File: src/rtl/program_loader_if.sv
// Stream-in / instruction-memory-out bus for the boot program loader.
// The slave side is the loader itself; the master side is the byte source
// plus the instruction memory that observes the write strobe.
interface program_loader_if #(
  parameter int ADDR_W = 12
);
  logic              in_valid;
  logic [7:0]        in_data;
  logic              in_ready;
  logic              imem_we;
  logic [ADDR_W-1:0] imem_addr;
  logic [31:0]       imem_wdata;

  modport master (
    output in_valid,
    output in_data,
    input  in_ready,
    input  imem_we,
    input  imem_addr,
    input  imem_wdata
  );

  modport slave (
    input  in_valid,
    input  in_data,
    output in_ready,
    output imem_we,
    output imem_addr,
    output imem_wdata
  );
endinterface

File: src/rtl/program_loader.sv
// Boot-time program loader: takes a 2-byte little-endian length header and
// that many payload bytes, packs them little-endian into 32-bit words and
// writes each word to instruction memory. cpu_enable goes high (sticky)
// once the whole image is stored; an oversized header latches error.
module program_loader #(
  parameter int ADDR_W    = 12,
  parameter int MEM_BYTES = 4096,
  parameter int LEN_W     = 16
) (
  input  logic              clk,
  input  logic              rst,
  program_loader_if.slave   bus,
  output logic              cpu_enable,
  output logic              busy,
  output logic              error,
  output logic [ADDR_W-2:0] words_written
);

  localparam logic [2:0] HDR_LO = 3'd0;
  localparam logic [2:0] HDR_HI = 3'd1;
  localparam logic [2:0] DATA   = 3'd2;
  localparam logic [2:0] WRITE  = 3'd3;
  localparam logic [2:0] DONE   = 3'd4;
  localparam logic [2:0] ERR    = 3'd5;

  localparam logic [LEN_W:0] MAX_LEN = (LEN_W + 1)'(MEM_BYTES);

  logic [2:0]        state;
  logic [LEN_W-1:0]  len;
  logic [LEN_W-1:0]  byte_count;
  logic [LEN_W-1:0]  count_inc;
  logic [LEN_W-1:0]  hdr_len;
  logic [31:0]       asm_word;
  logic [31:0]       next_word;
  logic [1:0]        lane;
  logic [ADDR_W-1:0] count_addr;
  logic [ADDR_W-1:0] word_addr;
  logic              transfer;

  // Ready is forced low while reset is held so no byte can slip in during reset.
  assign bus.in_ready = rst && ((state == HDR_LO) || (state == HDR_HI) || (state == DATA));
  assign busy         = (state == HDR_HI) || (state == DATA) || (state == WRITE);
  assign transfer     = bus.in_valid && bus.in_ready;
  assign count_inc    = byte_count + 1'b1;
  assign hdr_len      = LEN_W'({bus.in_data, len[7:0]});
  assign lane         = byte_count[1:0];
  assign count_addr   = ADDR_W'(byte_count);
  assign word_addr    = {count_addr[ADDR_W-1:2], 2'b00};

  // Merge the incoming byte into its lane; lane 0 starts a fresh word so no stale bytes survive.
  always_comb begin
    next_word = (lane == 2'b00) ? 32'h0 : asm_word;
    next_word[{lane, 3'b000} +: 8] = bus.in_data;
  end

  // Header decode, byte packing, word write strobe and the sticky status flags.
  always_ff @(posedge clk or negedge rst) begin
    if (!rst) begin
      state          <= HDR_LO;
      len            <= '0;
      byte_count     <= '0;
      asm_word       <= '0;
      bus.imem_we    <= 1'b0;
      bus.imem_addr  <= '0;
      bus.imem_wdata <= '0;
      cpu_enable     <= 1'b0;
      error          <= 1'b0;
      words_written  <= '0;
    end else begin
      bus.imem_we <= 1'b0;
      case (state)
        HDR_LO: begin
          if (transfer) begin
            len   <= LEN_W'(bus.in_data);
            state <= HDR_HI;
          end
        end
        HDR_HI: begin
          if (transfer) begin
            len        <= hdr_len;
            byte_count <= '0;
            if (hdr_len == '0) begin
              state      <= DONE;
              cpu_enable <= 1'b1;
            end else if ({1'b0, hdr_len} > MAX_LEN) begin
              state <= ERR;
              error <= 1'b1;
            end else begin
              state <= DATA;
            end
          end
        end
        DATA: begin
          if (transfer) begin
            byte_count <= count_inc;
            asm_word   <= next_word;
            if ((lane == 2'b11) || (count_inc == len)) begin
              state          <= WRITE;
              bus.imem_we    <= 1'b1;
              bus.imem_addr  <= word_addr;
              bus.imem_wdata <= next_word;
            end
          end
        end
        WRITE: begin
          words_written <= words_written + 1'b1;
          if (byte_count == len) begin
            state      <= DONE;
            cpu_enable <= 1'b1;
          end else begin
            state <= DATA;
          end
        end
        DONE: state <= DONE;
        ERR:  state <= ERR;
        default: state <= HDR_LO;
      endcase
    end
  end

endmodule

File: src/flat_wrapper.sv
// flat-port wrapper written by rule: the top's interface ports become plain ports
module program_loader_flat 
#(
  parameter int ADDR_W    = 12,
  parameter int MEM_BYTES = 4096,
  parameter int LEN_W     = 16
)
  (clk, rst, cpu_enable, busy, error, words_written, bus_in_valid, bus_in_data, bus_in_ready, bus_imem_we, bus_imem_addr, bus_imem_wdata);
  program_loader_if #(.ADDR_W(ADDR_W)) bus_i ();
  input  logic clk;
  input  logic rst;
  output logic cpu_enable;
  output logic busy;
  output logic error;
  output logic [ADDR_W-2:0] words_written;
  input wire logic [$bits(bus_i.in_valid)-1:0] bus_in_valid;
  input wire logic [$bits(bus_i.in_data)-1:0] bus_in_data;
  output wire logic [$bits(bus_i.in_ready)-1:0] bus_in_ready;
  output wire logic [$bits(bus_i.imem_we)-1:0] bus_imem_we;
  output wire logic [$bits(bus_i.imem_addr)-1:0] bus_imem_addr;
  output wire logic [$bits(bus_i.imem_wdata)-1:0] bus_imem_wdata;
  assign bus_i.in_valid = bus_in_valid;
  assign bus_i.in_data = bus_in_data;
  assign bus_in_ready = bus_i.in_ready;
  assign bus_imem_we = bus_i.imem_we;
  assign bus_imem_addr = bus_i.imem_addr;
  assign bus_imem_wdata = bus_i.imem_wdata;
  program_loader #(.ADDR_W(ADDR_W), .MEM_BYTES(MEM_BYTES), .LEN_W(LEN_W)) u_core (.clk(clk), .rst(rst), .bus(bus_i), .cpu_enable(cpu_enable), .busy(busy), .error(error), .words_written(words_written));
endmodule
File: config.mk
export PLATFORM = asap7
export DESIGN_NAME = program_loader_flat
export DESIGN_NICKNAME = d
export VERILOG_FILES = /design/src/rtl/program_loader_if.sv /design/src/rtl/program_loader.sv /design/src/flat_wrapper.sv
export SDC_FILE = /design/constraint.sdc
export NUM_CORES = 1
export LEC_CHECK = 0
export BUFFER_PORTS_ARGS = -buffer_cell BUFx2_ASAP7_75t_R
export CAP_MARGIN = 20
export CELL_PAD_IN_SITES_DETAIL_PLACEMENT = 0
export CELL_PAD_IN_SITES_GLOBAL_PLACEMENT = 1
export CORE_MARGIN = 1
export CORE_UTILIZATION = 35
export CORNER = TC
export DETAILED_ROUTE_END_ITERATION = 10
export HOLD_SLACK_MARGIN = 15.0
export PLACE_DENSITY = 0.62
export SETUP_SLACK_MARGIN = 40.0
export SYNTH_ARGS = -nofsm -noshare
export SYNTH_HDL_FRONTEND = slang
export SYNTH_SLANG_ARGS = --single-unit
File: constraint.sdc
# times in ps, capacitances in fF
create_clock -name clk -period 507 [get_ports clk]
set_input_delay 152.1 -clock clk [delete_from_list [all_inputs] [get_ports clk]]
set_output_delay 152.1 -clock clk [all_outputs]
set_load 1 [all_outputs]
==> results of run 1 <==
-- where the power goes --
part / switching, mW / internal (mW)
combinational: 0.103 / 0.112
sequential: 0.0332 / 0.283
clock: 0.116 / 0.180
-- area by class of cell --
| class | count | area (um^2) |
|---|---|---|
| fill | 1474 | 165 |
| sequential | 123 | 46.6 |
| multi-input combinational | 433 | 45.0 |
| timing repair buffer | 96 | 7.67 |
| tie | 125 | 5.47 |
| clock buffer | 25 | 4.45 |
| inverter | 92 | 4.02 |
| tap | 124 | 3.62 |
| clock inverter | 5 | 0.394 |
-- per-layer routing --
metal,routed length (um),up-vias,part of all wire (%)
M5,53,0,2.5
M6,0,0,0
M7,0,-,0
M3,1040,261,49
M2,935,3917,44
M1,-,2583,-
M4,113,61,5.3
-- critical path: stages (launching register included) --
cell and delay (ps):
DFFASRHQNx1 60, BUFx3 53, XNOR2x2 60, XNOR2x2 34, AO32x1 24, AND4x1 32, AND4x1 29, AO32x1 38
BUFx3 47, AO21x1 29, OA21x2 21
-- how the worst max path moves through the flow --
stage                                      from                                   end  slack [ps]  cells after the start
2_1_floorplan  u_core.byte_count[2]$_DFFE_PN0P_  u_core.bus.imem_addr[10]$_DFFE_PN0P_          65                     12
3_3_place_gp   u_core.byte_count[0]$_DFFE_PN0P_  u_core.bus.imem_addr[11]$_DFFE_PN0P_          65                     10
3_5_place_dp   u_core.byte_count[1]$_DFFE_PN0P_  u_core.bus.imem_addr[11]$_DFFE_PN0P_          58                     10
4_1_cts        u_core.byte_count[1]$_DFFE_PN0P_  u_core.bus.imem_addr[11]$_DFFE_PN0P_          53                     10
5_1_grt        u_core.byte_count[1]$_DFFE_PN0P_  u_core.bus.imem_addr[11]$_DFFE_PN0P_          41                     10
6_report       u_core.byte_count[1]$_DFFE_PN0P_  u_core.bus.imem_addr[11]$_DFFE_PN0P_          51                     10
-- layout by cell type (no fill, tap or decap), drive strengths merged --
master	netlist	final
OAI22	15	15
AOI21	48	48
TIELO	1	2
AND2	31	31
AOI22	8	8
TIEHI	1	123
OR3	25	25
AO32	3	3
OAI21	10	10
XOR2	6	6
OR4	13	13
OA211	2	2
AND5	2	2
NAND3	2	2
OA33	1	1
NAND2	13	13
INV	92	97
OR2	4	4
DFFASRHQN	123	123
AND3	57	57
NOR3	1	1
AND4	14	14
OR5	4	4
AO21	66	66
OA21	23	23
XNOR2	29	29
NOR2	55	55
BUF	52	121
AOI211	1	1
-- cell usage after synthesis --
master         n
NAND2x2        1
XOR2x2         6
BUFx6f         4
BUFx2         43
XNOR2x2       28
AOI211x1       1
AOI21x1       48
AOI22x1        8
OR5x1          4
OAI22x1       15
AND4x1        14
NAND3x1        2
OR2x2          4
OA33x2         1
AND5x1         2
OR4x1         13
AO32x1         3
BUFx3          5
TIELOx1        1
OR3x1         25
OAI21x1       10
XNOR2x1        1
AO21x1        66
AND2x2        31
NOR3x1         1
INVx1         92
TIEHIx1        1
AND3x1        57
DFFASRHQNx1  123
OA211x2        2
NAND2x1       12
OA21x2        23
NOR2x1        55
-- stage by stage --
stage	instances	total power, mW
after floorplan	825	0.495
after detailed placement	993	0.536
final	1023	0.827
after global placement	993	0.537
after global routing	1023	0.855
after CTS	1023	0.833
-- what timing repair did --
| action | CTS | global route |
|---|---|---|
| hold endpoints to repair | 0 | 0 |
| resized for setup | 0 | 1 |
| setup endpoints to repair | 0 | 1 |
-- logic make-up (layout without fill, tap and decap cells) --
family / after synthesis / count (layout)
xor+xnor: 35 / 35
flops: 123 / 123
buf+inv: 144 / 218
simple gates: 221 / 221
compound gates: 177 / 177
other cells: 2 / 125
-- registers in the layout, indices dropped and copies added (netlist names) --
name and count:
u_core.bus.imem_addr 10, u_core.error 1, u_core.cpu_enable 1, u_core.byte_count 16
u_core.words_written 11, u_core.bus.imem_we 1, u_core.len 16, u_core.bus.imem_wdata 32
u_core.state 3, u_core.asm_word 32
==> results.md, run 1 <==
- Outcome: finished, final reports clean
- Worst slew pin tran: 180 ps
- Initial DRC count: 163
- M2 usage: 18.2%
- Final Util: 41.6%
- Peak VDD IR: 2.00 mV
- DR WL/cell: 2.09 um
- Core box area: 282 um^2
- Setup crit start kind: flop
- Largest family of logic cells by synthesized area: simple AND/OR/NAND/NOR gates
- Clk Latency, worst-skew pair: 87 ps
- GPL Wtd Cong: 0.543
- GRT Residual Overflow: 0
- Synthesized flop and latch total: 123
- CTS tree: built
- Worst Path Required: 572 ps
- Root Driver: BUFx4
- Reg-to-reg slack, setup: 51 ps
- Post-synth top area share: 46.7%
- Design Area, Final: 117 um^2
- CTS Buf Count: 17
- Worst R2R End: u_core.bus.imem_addr[11]$_DFFE_PN0P_
- Number of max-cap violations: 0
- Post-Place Cell Area: 112 um^2
- M4 global-route usage: 2.00%
- Synth area leaders: DFFASRHQNx1 47%, AO21x1 5.8%, AOI21x1 5.6%
- Number of global-route vias before repair: 6042
- Ys Warns: 1
- Post-synthesis xor/xnor area fraction: 5.64%
- P&R area growth vs syn: 17.4%
- Post-CTS Setup Bufs: 0
- Yosys cell types: 33
- Drt pass-1 iters: 4
- Area leader, netlist: DFFASRHQNx1
- Hold slack final: 55.4 ps
- Leakage: 96.6 nW
- Slew headroom: 43.7%
- Hold path depth: 1
- Hold buffer count at CTS: 0
- R2R depth: 10
- Setup_tns: 0 ps
- Final Max Tran Viols: 0
- Initial Util: 35.4%
- H-Tree Depth: 4
- Final hold violation count: 0
- Residual DRC: 0
- Final WL: 2140 um
- Final period util: 89.9%
- DIE AREA: 357 um^2
- Most crowded layer after global routing: M2
- Largest net degree at the start of global routing: 107
- Worst Hold Launch: u_core.cpu_enable$_DFFE_PN0P_
- Syn Inst Count: 702
- Clock net sink count: 123
- Antenna Cells: 0
- I/O pin total: 71
- Crit. End Element: flop
- Compound-Gate Fraction of Synth Area: 19.2%
- Max Clk Rate: 2.19 GHz
- Hold Crit Class: reg2reg
- CP Data Arrival Time: 521 ps
- First-pass GRT wire length: 3360 um
- Fraction of layout cells with a size suffix above 1: 24.7%
- Min-Delay Endpoint: u_core.cpu_enable$_DFFE_PN0P_
- Detailed placement HPWL: 1520 um
- RSZ-0062 raised after global routing: false
- Vias: 6822
- Post-route antenna net violation count: 0
- DR vias/cell: 6.67
- Sequential-to-total area share from yosys stat: 46.7%
- Die Span X: 18.9 um
- Fin crit period: 456 ps
- Synthesized area per cell: 0.142 um^2
- Clock Skews: 9.47 ps
- Worst r2r src: u_core.byte_count[1]$_DFFE_PN0P_
- Clk pin slew, worst setup/hold paths: 14 ps
- Maximum clock path buffer count: 2
- Setup slack at placement: 58.3 ps
- M3 Use GR: 14.5%
- Die Ht: 18.9 um
- Final WS setup: 51.1 ps
- Final #Nets: 899
- GRT Util Overall: 7.50%
- Adder-cell share of the synthesized area: 0%
- Floorplan row count: 62
- Crit Path Class: reg2reg
- Simple-Gate Fraction of Synth Area: 20.2%
- Crit Path Max Fanout: 27
- Synthesized cell area: 99.8 um^2
- PD cells: 7060 nW/um^2
- # setup viols final: 0
- Port Buffers: 68
Note: power is estimated with default switching activity, not from simulation.
==> inputs of run 2 (changes only) <==
--- a/config.mk
+++ b/config.mk
@@ -12,9 +12,11 @@
 export CORE_MARGIN = 1
 export CORE_UTILIZATION = 35
 export CORNER = TC
+export CTS_BUF_LIST = BUFx8_ASAP7_75t_R BUFx16f_ASAP7_75t_R
 export DETAILED_ROUTE_END_ITERATION = 10
 export HOLD_SLACK_MARGIN = 15.0
 export PLACE_DENSITY = 0.62
+export REMOVE_ABC_BUFFERS = 1
 export SETUP_SLACK_MARGIN = 40.0
 export SYNTH_ARGS = -nofsm -noshare
 export SYNTH_HDL_FRONTEND = slang
==> run 2 against run 1 <==
  * Sequential power rose by 2%
  * Highest routed layer unchanged
  * First-iteration DRC count decreased by 13%
  * Critical path type unchanged
  * Maximum frequency up 1.2%
==> results.md, run 2 (synthesized netlist as in run 1, its figures left out) <==
- Clk pin slew, worst setup/hold paths: 12 ps (-2 ps)
- P_int: 0.630 mW (+9.4%)
- NetSw: 0.288 mW (+14%)
- Hold buffer count at CTS: 0 (unchanged)
- M2 usage: 19.2% (+1.0 points)
- Clock net sink count: 123 (unchanged)
- Switching share of power: 31.4% (+0.93 points)
- Setup crit start kind: flop
- I/O pin total: 71 (unchanged)
- Core box area: 282 um^2 (unchanged)
- Maximum clock path buffer count: 2 (unchanged)
- Crit Path Class: reg2reg
- GRT Residual Overflow: 0 (unchanged)
- Outcome: finished, final reports clean
- GPL Wtd Cong: 0.554 (+2.1%)
- Top Registers: u_core.asm_word (32), u_core.bus.imem_wdata (32)
- Final #Nets: 899 (unchanged)
- DIE AREA: 357 um^2 (unchanged)
- Clock Skews: 7.28 ps (-2.19 ps)
- Worst R2R End: u_core.bus.imem_addr[11]$_DFFE_PN0P_
- Die Span X: 18.9 um (unchanged)
- H-Tree Depth: 4 (unchanged)
- Comb power frac: 22.7% (-3.3 points)
- Hold slack final: 56.7 ps (+1.28 ps)
- Number of max-cap violations: 0 (unchanged)
- CP Data Arrival Time: 507 ps (-14 ps)
- Drt pass-1 iters: 3 (-1)
- Design Area, Final: 119 um^2 (+1.3%)
- Leakage: 99.1 nW (+2.6%)
- DR WL/cell: 2.15 um (+2.8%)
- CTS resizes: 0 (unchanged)
- # setup viols final: 0 (unchanged)
- Reg-to-reg slack, setup: 56 ps (+5 ps)
- Final Max Tran Viols: 0 (unchanged)
- Max Clk Rate: 2.22 GHz (+1.2%)
- Power share of the sequential group: 35.1% (-3.1 points)
- CTS tree: built
- Port Buffers: 68 (unchanged)
- RSZ-0062 raised after global routing: false
- Final WL: 2210 um (+3.0%)
- GRT Util Overall: 7.73% (+0.23 points)
- M3 Use GR: 14.5% (-0.042 points)
- Post-route antenna net violation count: 0 (unchanged)
- Post-Place Cell Area: 112 um^2 (-0.19%)
- Hold path depth: 1 (unchanged)
- Final hold violation count: 0 (unchanged)
- Final Util: 42.1% (+0.56 points)
- CP endpoint: u_core.bus.imem_addr[11]$_DFFE_PN0P_
- Worst slew pin tran: 221 ps (+40.6 ps)
- R2R depth: 9 (-1)
- M4 wire len: 155 um (+37%)
- Vias: 6929 (+1.6%)
- Clk Latency, worst-skew pair: 80 ps (-7 ps)
- Fin crit period: 451 ps (-5.24 ps)
- Residual DRC: 0 (unchanged)
- Detailed placement HPWL: 1540 um (+0.77%)
- Peak VDD IR: 3.46 mV (+73%)
- Final period util: 88.9% (-1.0 points)
- Antenna Cells: 0 (unchanged)
- CTS Buf Count: 17 (unchanged)
- Slew headroom: 31.0% (-13 points)
- Post-CTS Setup Bufs: 0 (unchanged)
- DR vias/cell: 6.76 (+1.4%)
- Number of global-route vias before repair: 6290 (+4.1%)
- Clock power frac: 42.2% (+6.4 points)
- Die Ht: 18.9 um (unchanged)
- Worst setup startpoint: u_core.byte_count[3]$_DFFE_PN0P_
- Initial DRC count: 142 (-13%)
- Hold Crit Class: reg2reg
- Commonest cells after routing, fill and taps aside: 123 x DFFASRHQNx1, 123 x TIEHIx1, 94 x INVx1, 67 x BUFx2, 66 x AO21x1
- First-pass GRT wire length: 3480 um (+3.5%)
- P&R area growth vs syn: 19.0%
- Fillers: 1520 (+3.1%)
- Crit Path Max Fanout: 23 (-15%)
- Floorplan row count: 62 (unchanged)
- Initial Util: 35.4% (unchanged)
- Wire length on M3: 1040 um (-0.29%)
- Most crowded layer after global routing: M2
- Crit. End Element: flop
- Largest net degree at the start of global routing: 68 (-36%)
- Routed M2 length: 958 um (+2.5%)
- Root Driver: BUFx8
- PD cells: 7730 nW/um^2 (+9.5%)
- M4 global-route usage: 2.22% (+0.22 points)
- Worst r2r src: u_core.byte_count[3]$_DFFE_PN0P_
- Worst Path Required: 564 ps (-9 ps)
- Fraction of layout cells with a size suffix above 1: 24.6% (-0.055 points)
## run 2: cell types whose count changed in the layout (fill, tap and decap cells not counted), sizes merged
cell / change
BUF: -8
INV: +10
## run 2: stage by stage
stage                     setup slack, ps  total power [mW]  TNS, ps  cells
after CTS                            50.4             0.925        0   1025
after detailed placement             54.4             0.536        0    993
after floorplan                      -217             0.486    -8581    773
after global routing                 45.3             0.948        0   1025
after global placement               56.2             0.537        0    993
final                                56.4             0.918        0   1025
## run 2: layout make-up
type / instances / area, um^2 / area share [%]
well taps: 124 / 3.62 / 3.04
clock inverters: 15 / 1.25 / 1.06
inverters: 92 / 4.02 / 3.39
multi-input cells: 433 / 45.0 / 37.8
clock buffers: 17 / 5.31 / 4.47
tie cells: 125 / 5.47 / 4.60
flip-flops and latches: 123 / 46.6 / 39.3
repair buffers: 96 / 7.52 / 6.33
## run 2: how the worst min path moves through the flow
stage / start / endpoint
2_1_floorplan: u_core.cpu_enable$_DFFE_PN0P_ / u_core.cpu_enable$_DFFE_PN0P_
3_3_place_gp: u_core.cpu_enable$_DFFE_PN0P_ / u_core.cpu_enable$_DFFE_PN0P_
3_5_place_dp: u_core.cpu_enable$_DFFE_PN0P_ / u_core.cpu_enable$_DFFE_PN0P_
4_1_cts: u_core.cpu_enable$_DFFE_PN0P_ / u_core.cpu_enable$_DFFE_PN0P_
5_1_grt: u_core.cpu_enable$_DFFE_PN0P_ / u_core.cpu_enable$_DFFE_PN0P_
6_report: u_core.cpu_enable$_DFFE_PN0P_ / u_core.cpu_enable$_DFFE_PN0P_
## run 2: per-layer routing
layer  share of wire [%]  vias to the layer above
M7                     0                        -
M6                     0                        0
M5                   2.5                        0
M4                   7.0                       66
M3                    47                      285
M2                    43                     3992
M1                     -                     2586
## run 2: critical path: stages, from the launching register on
cell	delay, ps
DFFASRHQNx1	61
OR5x1	58
OR4x1	50
OR5x1	64
XNOR2x1	27
AND4x1	18
AO32x1	41
NAND2x2	17
BUFx3	48
OA21x2	37
## run 2: power by group through the flow
stage / sequential, mW / combinational (mW) / clock (mW)
6_report: 0.323 / 0.208 / 0.387
5_1_grt: 0.325 / 0.220 / 0.403
4_1_cts: 0.323 / 0.208 / 0.393
3_5_place_dp: 0.328 / 0.208 / 0
3_3_place_gp: 0.329 / 0.208 / 0
2_1_floorplan: 0.333 / 0.153 / 0
